===== src/rtl/multicycle_ctrl.sv =====
// Multi-cycle CPU control unit.
// Sequences each instruction through IF/ID/EXE/MEM/WB and decodes the datapath
// control strobes from the registered state and the instruction opcode.
// HALT reuses the ID encoding together with a sticky halt flag.
module multicycle_ctrl (
  input  logic       CLK,
  input  logic       Reset,
  input  logic [5:0] opcode,
  input  logic       zero,
  input  logic       sign,
  output logic       PCWre,
  output logic [1:0] PCSrc,
  output logic       IRWre,
  output logic       RegWre,
  output logic       mRD,
  output logic       mWR,
  output logic       ALUSrcB,
  output logic       ExtSel,
  output logic       DBDataSrc,
  output logic       RegDst,
  output logic [2:0] ALUOp,
  output logic [2:0] state
);

  typedef enum logic [2:0] {
    StIf    = 3'b000,
    StId    = 3'b001,
    StExeLs = 3'b010,
    StMem   = 3'b011,
    StWbL   = 3'b100,
    StExeB  = 3'b101,
    StExeA  = 3'b110,
    StWbA   = 3'b111
  } state_e;

  localparam logic [5:0] OpAdd   = 6'b000000;
  localparam logic [5:0] OpSub   = 6'b000001;
  localparam logic [5:0] OpAnd   = 6'b010000;
  localparam logic [5:0] OpSlt   = 6'b100110;
  localparam logic [5:0] OpAddiu = 6'b000010;
  localparam logic [5:0] OpAndi  = 6'b010001;
  localparam logic [5:0] OpOri   = 6'b010010;
  localparam logic [5:0] OpSw    = 6'b110000;
  localparam logic [5:0] OpLw    = 6'b110001;
  localparam logic [5:0] OpBeq   = 6'b110100;
  localparam logic [5:0] OpBne   = 6'b110101;
  localparam logic [5:0] OpBltz  = 6'b110110;
  localparam logic [5:0] OpJ     = 6'b111000;
  localparam logic [5:0] OpHalt  = 6'b111111;

  localparam logic [2:0] AluAdd = 3'b000;
  localparam logic [2:0] AluSub = 3'b001;
  localparam logic [2:0] AluAnd = 3'b010;
  localparam logic [2:0] AluOr  = 3'b011;
  localparam logic [2:0] AluSlt = 3'b100;

  localparam logic [1:0] PcSeq    = 2'b00;
  localparam logic [1:0] PcBranch = 2'b01;
  localparam logic [1:0] PcJump   = 2'b10;

  state_e state_q, state_d;
  logic   halt_q;
  // Set on the first clock edge after reset release; outputs stay quiet until then.
  logic   active_q;

  logic op_r, op_imm, op_arith, op_sw, op_lw, op_ls;
  logic op_beq, op_bne, op_bltz, op_branch, op_j, op_halt, op_nop;
  logic op_and, op_or, op_slt;
  logic taken;
  logic run;

  // Opcode decode into instruction classes.
  always_comb begin
    op_r      = (opcode == OpAdd) || (opcode == OpSub) || (opcode == OpAnd) ||
                (opcode == OpSlt);
    op_imm    = (opcode == OpAddiu) || (opcode == OpAndi) || (opcode == OpOri);
    op_arith  = op_r || op_imm;
    op_sw     = (opcode == OpSw);
    op_lw     = (opcode == OpLw);
    op_ls     = op_sw || op_lw;
    op_beq    = (opcode == OpBeq);
    op_bne    = (opcode == OpBne);
    op_bltz   = (opcode == OpBltz);
    op_branch = op_beq || op_bne || op_bltz;
    op_j      = (opcode == OpJ);
    op_halt   = (opcode == OpHalt);
    op_nop    = !(op_arith || op_ls || op_branch || op_j || op_halt);
    op_and    = (opcode == OpAnd) || (opcode == OpAndi);
    op_or     = (opcode == OpOri);
    op_slt    = (opcode == OpSlt);
    taken     = (op_beq && zero) || (op_bne && !zero) || (op_bltz && sign);
  end

  // Outputs are live only once started after reset and while not halted.
  assign run   = active_q && !halt_q;
  assign state = state_q;

  // State, halt flag and start-up flag registers.
  always_ff @(posedge CLK or negedge Reset) begin
    if (!Reset) begin
      state_q  <= StIf;
      halt_q   <= 1'b0;
      active_q <= 1'b0;
    end else begin
      active_q <= 1'b1;
      if (run) begin
        state_q <= state_d;
        if (state_q == StId && op_halt) begin
          halt_q <= 1'b1;
        end
      end
    end
  end

  // Next-state sequencing.
  always_comb begin
    state_d = StIf;
    unique case (state_q)
      StIf: state_d = StId;
      StId: begin
        if (op_arith) begin
          state_d = StExeA;
        end else if (op_branch) begin
          state_d = StExeB;
        end else if (op_ls) begin
          state_d = StExeLs;
        end else if (op_halt) begin
          state_d = StId;
        end else begin
          state_d = StIf;
        end
      end
      StExeA:  state_d = StWbA;
      StWbA:   state_d = StIf;
      StExeB:  state_d = StIf;
      StExeLs: state_d = StMem;
      StMem:   state_d = op_lw ? StWbL : StIf;
      StWbL:   state_d = StIf;
      default: state_d = StIf;
    endcase
  end

  // Datapath control strobes.
  always_comb begin
    PCWre     = 1'b0;
    PCSrc     = PcSeq;
    IRWre     = 1'b0;
    RegWre    = 1'b0;
    mRD       = 1'b0;
    mWR       = 1'b0;
    ALUSrcB   = 1'b0;
    ExtSel    = 1'b0;
    DBDataSrc = 1'b0;
    RegDst    = 1'b0;
    ALUOp     = AluAdd;
    if (run) begin
      RegDst  = op_r;
      ALUSrcB = op_imm || op_ls;
      ExtSel  = !((opcode == OpAndi) || (opcode == OpOri));
      if (op_branch) begin
        ALUOp = AluSub;
      end else if (op_and) begin
        ALUOp = AluAnd;
      end else if (op_or) begin
        ALUOp = AluOr;
      end else if (op_slt) begin
        ALUOp = AluSlt;
      end else begin
        ALUOp = AluAdd;
      end
      unique case (state_q)
        StIf: IRWre = 1'b1;
        StId: begin
          // j and NOP finish here; halt does not advance the PC.
          if (op_j) begin
            PCWre = 1'b1;
            PCSrc = PcJump;
          end else if (op_nop) begin
            PCWre = 1'b1;
          end
        end
        StExeB: begin
          PCWre = 1'b1;
          if (taken) begin
            PCSrc = PcBranch;
          end
        end
        StMem: begin
          mWR   = op_sw;
          mRD   = op_lw;
          PCWre = op_sw;
        end
        StWbA: begin
          PCWre  = 1'b1;
          RegWre = 1'b1;
        end
        StWbL: begin
          PCWre     = 1'b1;
          RegWre    = 1'b1;
          DBDataSrc = 1'b1;
        end
        default: ;
      endcase
    end
  end

endmodule


===== config.mk =====
export PLATFORM = asap7
export DESIGN_NAME = multicycle_ctrl
export DESIGN_NICKNAME = d
export VERILOG_FILES = /design/src/rtl/multicycle_ctrl.sv
export SDC_FILE = /design/constraint.sdc
export NUM_CORES = 1
export LEC_CHECK = 0
export BUFFER_PORTS_ARGS = -buffer_cell BUFx2_ASAP7_75t_R
export CAP_MARGIN = 20
export CORE_MARGIN = 1.2
export CORE_UTILIZATION = 35
export CORNER = TC
export CTS_CLUSTER_DIAMETER = 40
export DETAILED_ROUTE_END_ITERATION = 7
export GPL_ROUTABILITY_DRIVEN = 0
export GPL_TIMING_DRIVEN = 0
export MAX_ROUTING_LAYER = M5
export PLACE_DENSITY = 0.71
export SETUP_SLACK_MARGIN = 50.0
export SKIP_CTS_REPAIR_TIMING = 1
export SLEW_MARGIN = 20
export SYNTH_ARGS = -nofsm -noshare
export SYNTH_HDL_FRONTEND = slang
export SYNTH_SLANG_ARGS = --single-unit

===== constraint.sdc =====
# times in ps, capacitances in fF
create_clock -name CLK -period 342 [get_ports CLK]
set_input_delay 85.5 -clock CLK [delete_from_list [all_inputs] [get_ports CLK]]
set_output_delay 85.5 -clock CLK [all_outputs]
set_load 2 [all_outputs]

-- Word level (Yosys, flattened, before mapping)
Index checks and enable logic that the tools add are counted.
- bits in registers: 5
- bits in latches: 0
- bits in writable memories: 0
- ROM bits: 0
- input port bits: 10
- output and inout bits: 17
- logic and storage cells: 86
- memories kept: 0
- $add $sub $neg: 0
- multiply operators: 0
- div/mod/pow operators: 0
- magnitude comparators: 0
- equality and inequality tests: 20
- shift-type cells: 0
- multiplexer cells: 32
- bitwise operators: 0
- reduce and logical (&&, ||, !) cells: 31
- operators with widths (kind ; number):
    $eq A6 B6 Y1 const B ; 8
    $mux W3 ; 8
    $eq A6 B5 Y1 const B ; 3
    $logic_or A1 B1 Y1 ; 18
    $mux W1 ; 18
    $pmux W3 S6 ; 1
    $eq A3 B3 Y1 const B ; 4
    $eq A3 B2 Y1 const B ; 2
    $eq A6 B1 Y1 const B ; 1
    $eq A6 B2 Y1 const B ; 1
    $logic_not A6 Y1 ; 1
    $mux W2 ; 3
    $logic_and A1 B1 Y1 ; 5
    $pmux W2 S2 ; 1
    $eq A3 B1 Y1 const B ; 1
    $logic_not A1 Y1 ; 3
    $logic_not A3 Y1 ; 1
    $pmux W1 S3 ; 1
    $reduce_or A3 Y1 ; 1
    $reduce_and A2 Y1 ; 1
    $reduce_or A2 Y1 ; 1

-- Logic depth before layout (Yosys ltp)
Gate-level depths: netlist of the first run.
- word-level depth: 13
- gate-level depth with buffers: 5

-- Worst setup path before layout of the first run
OpenSTA, ideal clock, no wires.
- kind: input -> output
- from: input port opcode[3]
- to: output port PCWre
- arrival time: 219.7 ps
- slack: 36.8 ps
- cell stages on the path: 5
- buffers on the path: 1
- path through: BUFx2 NOR2x1 AND4x1 AO21x1 AO32x1
- longest elaborated chain between the ends: 13
- RTL lines (item ; line ; source):
    start: declaration ; 8 ; input logic [5:0] opcode,
    $eq A6 B1 Y1 or $logic_not A6 Y1 (tied branches) ; 74 ; op_r = (opcode == OpAdd) || (opcode == OpSub) || (opcode == OpAnd) ||
    $logic_or A1 B1 Y1 (3 in a row) ; 74 ;
    $logic_or A1 B1 Y1 ; 77 ; op_arith = op_r || op_imm;
    $logic_or A1 B1 Y1 (4 in a row) ; 87 ; op_nop = !(op_arith || op_ls || op_branch || op_j || op_halt);
    $mux W1 ; 178 ; end else if (op_nop) begin
    $mux W1 ; 175 ; if (op_j) begin
    $pmux W1 S3 * ; 171 ; unique case (state_q)
    $mux W1 * ; 156 ; if (run) begin
    end: declaration ; 11 ; output logic PCWre,
Mark *: on every way between the ends. The rest lies on a longest branch, timed or not.

-- Final worst setup path of the first run
- from: register state_q[0] (netlist: state[0])
- to: output port mWR
- longest elaborated chain between the ends: 3
- RTL lines (item ; line ; source):
    start: declaration ; 61 ; state_e state_q, state_d;
    start signal: assignment ; 101 ; state_q <= StIf;
    start signal: assignment ; 107 ; state_q <= state_d;
    $eq A3 B2 Y1 ; 171 ;
    $mux W1 ; 171 ;
    $mux W1 ; 156 ;
    end: declaration ; 16 ; output logic mWR,
Every way passes these cells.

==> results.md, run 1 <==
- Avg Inst Size Synth: 0.109 sq um
- Core Rows: 18
- CP arrival: 255 ps
- Main area contributors after synthesis: DFFASRHQNx1 (20%), AND3x1 (14%), AO21x1 (7.2%)
- Reg area: 1.90 sq um
- CP max FO: 3
- Number of global-route vias before repair: 875
- Drt via density: 5.98
- #FFs+latches synth: 5
- Post-Syn Instances: 89
- Worst endpoint required time: 257 ps
- Worst slew pin tran: 59.2 ps
- CTS sink count: 5
- Max incr delay on CP: 70 ps
- Vias: 1059
- Skew final: 1.74 ps
- ANT cells: 0
- Crit-path cells: BUFx3, NOR2x1, AND4x1, BUFx3, AND3x1, BUFx3
- Post-synth top area share: 19.6%
- Ports: 27
- Final hold violation count: 0
- Netlist area before placement: 9.68 sq um
- Nets: 152
- Seq/Total Area, Yosys: 19.6%
- H-tree Lvls: 1
- Skew-Pair Late Insertion Delay: 36 ps
- Utilization after layout: 65.9%
- CTS root buffer: BUFx2
- Placeable core area: 25.2 sq um
- Critical Path Source Type: flop
- Lkg Pwr: 16.4 nW
- Worst min path class: primary input to async pin
- Crit end category: primary output
- Leading area contributor after synthesis: DFFASRHQNx1
- Final WS setup: 1.04 ps
- Commonest cells post-synth: AND3x1 (16), INVx1 (10), AO21x1 (8), AND2x2 (6)
- CP most frequent cell: BUFx3
- M2 global-route usage: 10.2%
- Grt M3 use: 9.39%
- DIE HEIGHT: 7.66 um
- Min cycle time layout: 341 ps
- DRT iter0 DRCs: 14
- Setup violators final: 0
- Die ar.: 58.7 sq um
- Max frequency: 2930 MHz
- Unrepaired setup endpoints after global routing: true
- Slowest CP cell: DFFASRHQNx1
- Async SR Flop Fraction: 100%
- Reg clk slew, reported paths: 12 ps
- Netlist cell types: 27
- Area of the multi-input gates: 7.17 sq um
- Fillers: 134
- Global-route wire length before repair: 375 um
- DP Worst Slack: 5.99 ps
- Count leader, synth: AND3x1
- DRT Pass-1 Iters: 2
- Slew margin rel.: 81.5%
- Max-Cap Viols: 0
- CP delay by family, top: simple AND/OR/NAND/NOR gates
- CP Depth: 6
- Depth of the most critical reg-to-reg path: 5
- Area growth from synthesis to layout: 71.5%
- Period utilisation layout: 99.7%
- M4 track demand over resource: 1.55%
- Overflow after GRT: 0
- Kind of critical path: flop to primary output
- Status: complete, no violations
- Post-DRT Antenna Nets: 0
- CTS Buf Count: 3
- Drt wl/cell: 1.60 um
- Clk buf depth: 2
- Share of cells above drive strength 1: 56.7%
- Die width: 7.66 um
- Slew Viols, Final: 0
- Buffers & Inverters on Critical Path: 3
- Max IR drop VDD: 3.61 mV
- Post-DP HPWL: 194 um
- Initial Utilization: 38.4%
- Routed wire length: 284 um
- Total GRT Usage: 6.41%
- CTS tree: done
- Residual DRC: 0
- Synth warn: 1
- Main flop type after synthesis: DFFASRHQNx1
- I/O Buffers: 23
- GRT busiest layer: M2
- Pwr/cell area: 7740 nW/um^2
- Largest net degree at the start of global routing: 11
- Tot Pwr: 0.129 mW
==> layer usage <==
metal / vias to the layer above / part of all wire [%] / wire length, um
M1: 413 / - / -
M2: 562 / 37 / 106
M3: 67 / 50 / 141
M4: 17 / 8.1 / 23
M5: 0 / 4.6 / 13
M6: 0 / 0 / 0
M7: - / 0 / 0
==> logic make-up after synthesis <==
logic type	share of synthesized area, %
buf+inv	12.8
other cells	0.452
flops	19.6
compound gates	28.2
simple gates	35.7
xor+xnor	3.31
==> state kept, by name, summed over array words and instances (netlist names) <==
| name | flops |
|---|---|
| state | 3 |
| active_q | 1 |
| halt_q | 1 |
==> layout make-up <==
cell class,instances,share of cell area [%]
plain buffers,6,7.02
clock buffers,4,1.76
inverters,13,3.95
multi-input cells,65,43.2
flip-flops and latches,5,11.4
well taps,36,6.32
tie cells,6,1.58
repair buffers,42,24.8
==> worst register-to-register path, stage by stage (launching register included) <==
cell         delay [ps]
DFFASRHQNx1          70
INVx2                23
AND5x2               39
AND3x1               31
BUFx3                19
AO21x1               17
==> worst paths after layout <==
kind                                 startpoint                    to  slack, ps
max                        state[0]$_DFFE_PN0P_                   mWR          1
min                                       Reset  state[0]$_DFFE_PN0P_         41
max reg2reg                state[0]$_DFFE_PN0P_    halt_q$_DFFE_PN0P_        124
min reg2reg                state[1]$_DFFE_PN0P_  state[1]$_DFFE_PN0P_         78
max in group asynchronous                 Reset  state[1]$_DFFE_PN0P_        286
min in group CLK           state[1]$_DFFE_PN0P_  state[1]$_DFFE_PN0P_         78
==> layout by cell type (no fill, tap or decap), drive strengths merged <==
master | synthesis | routed
BUF | 6 | 52
AND3 | 16 | 16
INV | 13 | 13
AO21 | 8 | 8
AND2 | 6 | 7
TIEHI | 1 | 6
OA211 | 5 | 5
DFFASRHQN | 5 | 5
OA21 | 4 | 4
NOR2 | 4 | 4
AND4 | 3 | 3
NAND2 | 3 | 3
XOR2 | 2 | 2
OR3 | 2 | 2
AOI21 | 2 | 2
AND5 | 2 | 2
OR5 | 1 | 1
OR2 | 1 | 1
AOI211 | 1 | 1
AO31 | 1 | 1
AO32 | 1 | 1
AO22 | 1 | 1
OAI22 | 1 | 1
==> power breakdown <==
part           internal [mW]  leakage (nW)  switching (mW)
Sequential            0.0199         0.801         0.00460
Clock                 0.0117         0.273         0.00711
Combinational         0.0463          15.3          0.0389
Total                 0.0779          16.4          0.0506
==> stage by stage <==
stage	TNS [ps]	instances	cell area (sq um)	hold slack (ps)
floorplan	0	94	10.2	64.3
global placement	0	153	12.9	80.1
detailed placement	0	153	12.9	81.6
CTS	-13.0	157	13.2	41.8
global route	-12.8	177	16.6	40.7
finish	0	177	16.6	41.4
No activity file was read; power rests on OpenSTA's default activity.
==> run 2, diff against run 1 <==
--- a/config.mk
+++ b/config.mk
@@ -15,7 +15,6 @@
 export GPL_ROUTABILITY_DRIVEN = 0
 export GPL_TIMING_DRIVEN = 0
 export MAX_ROUTING_LAYER = M5
-export PLACE_DENSITY = 0.71
 export SETUP_SLACK_MARGIN = 50.0
 export SKIP_CTS_REPAIR_TIMING = 1
 export SLEW_MARGIN = 20
==> run 2 against run 1 <==
Effect of this change: clock skew down 0.24 ps; non-clock buffer count is 1 higher; die area did not move; register-to-register slack improved by 5 ps; sequential cell count stayed put; final area down 1.2%; power down 1.9%; clock power down 2%; global-route usage hardly changed; setup slack gained 4.8 ps.
==> results.md, run 2 (synthesis results as in run 1) <==
- Status: complete, no violations
- Most frequent cells in the layout: BUFx3 (26), AND3x1 (15), BUFx2 (14)
- ANT cells: 0
- Max IR drop VDD: 5.84 mV
- Final hold violation count: 0
- Highest routed layer: M5
- Die ar.: 58.7 sq um
- Share of cells above drive strength 1: 57.4%
- CTS Buf Count: 3
- Total GRT Usage: 6.45%
- Min cycle time layout: 336 ps
- Reg area: 1.90 sq um
- I/O Buffers: 23
- DIE HEIGHT: 7.66 um
- Lkg Pwr: 16.1 nW
- Pwr/cell area: 7690 nW/um^2
- Core Rows: 18
- Post-DP HPWL: 191 um
- Max FFs per register: 3
- Clk buf depth: 2
- DRT iter0 DRCs: 20
- Max frequency: 2970 MHz
- CP arrival: 251 ps
- CP max FO: 3
- DP Cell Count: 153
- Post-DRT Antenna Nets: 0
- CTS root buffer: BUFx2
- Placeable core area: 25.2 sq um
- Global-route wire length before repair: 384 um
- Overflow after GRT: 0
- Critical Path Source Type: flop
- H-tree Lvls: 1
- Area growth from synthesis to layout: 69.4%
- Setup TNS: 0 ps
- M4 WL: 28 um
- WHS: 43.1 ps
- Final WS setup: 5.84 ps
- Largest net degree at the start of global routing: 11
- Setup violators final: 0
- Ports: 27
- Slew Viols, Final: 0
- Skew-Pair Late Insertion Delay: 35 ps
- Wl on M2: 97 um
- Kind of critical path: flop to primary output
- Final Instance Area: 16.4 sq um
- Worst endpoint required time: 257 ps
- Drt via density: 5.75
- Initial Utilization: 38.4%
- Final std cells w/o fill: 177
- Reg clk slew, reported paths: 12 ps
- Residual DRC: 0
- Routed wire length: 260 um
- Tot Pwr: 0.126 mW
- Slowest CP cell: DFFASRHQNx1
- Number of global-route vias before repair: 878
- Period utilisation layout: 98.3%
- Utilization after layout: 65.1%
- Worst min path class: primary input to async pin
- Die width: 7.66 um
- CTS tree: done
- DP Area: 12.9 sq um
- M3 wire len: 124 um
- Area of the multi-input gates: 7.03 sq um
- Unrepaired setup endpoints after global routing: true
- Nets: 152
- DRT Pass-1 Iters: 3
- Crit end category: primary output
- DP Worst Slack: 5.49 ps
- Crit-path cells: BUFx3, NOR2x1, AND4x1, BUFx3, AND3x1, BUFx3
- CP most frequent cell: BUFx3
- Slew margin rel.: 84.5%
- Fillers: 162
- Max incr delay on CP: 68 ps
- Vias: 1017
- Commonest non-fill, non-tap cell in the layout: BUFx3
- CTS sink count: 5
- Skew final: 1.50 ps
- Max-Cap Viols: 0
- Worst slew pin tran: 49.7 ps
- Drt wl/cell: 1.47 um
## run 2: cell count changes in the layout (fill, tap and decap cells not counted), sizes merged
cell,before,now
AND2,7,6
BUF,52,53
## run 2: worst paths after layout
path,depth (start not counted),startpoint,slack [ps],end
worst max-delay path,6,state[0]$_DFFE_PN0P_,6,mWR
worst min-delay path,1,Reset,43,state[1]$_DFFE_PN0P_
worst max register to register,5,state[0]$_DFFE_PN0P_,130,state[2]$_DFFE_PN0P_
worst min register to register,2,state[1]$_DFFE_PN0P_,75,state[1]$_DFFE_PN0P_
max in group asynchronous,1,Reset,285,state[2]$_DFFE_PN0P_
min in group CLK,2,state[1]$_DFFE_PN0P_,75,state[1]$_DFFE_PN0P_
## run 2: cell type report
class / count / share of cell area [%]
Timing Repair Buffer: 43 / 25.2
Buffer: 6 / 6.40
Tap cell: 36 / 6.40
Inverter: 13 / 4.18
Tie cell: 6 / 1.60
Clock buffer: 4 / 1.78
Multi-Input combinational cell: 64 / 42.8
Sequential cell: 5 / 11.6
## run 2: critical path, delay by kind of cell, from the launching register on
| kind | cells | cell delay [ps] |
|---|---|---|
| and+or+nand+nor | 3 | 76 |
| buffers and inverters | 3 | 70 |
| DFF | 1 | 68 |
## run 2: where the power goes
group          leakage, nW  switching, mW  internal (mW)
registers            0.801        0.00401         0.0199
logic                 15.0         0.0382         0.0457
clock network        0.273        0.00670         0.0117
total                 16.1         0.0489         0.0773
## run 2: metal layers
metal,global-route usage (%),vias up
M5,1.45,0
M7,-,-
M3,9.34,66
M1,-,412
M4,2.12,12
M6,-,0
M2,11.3,527
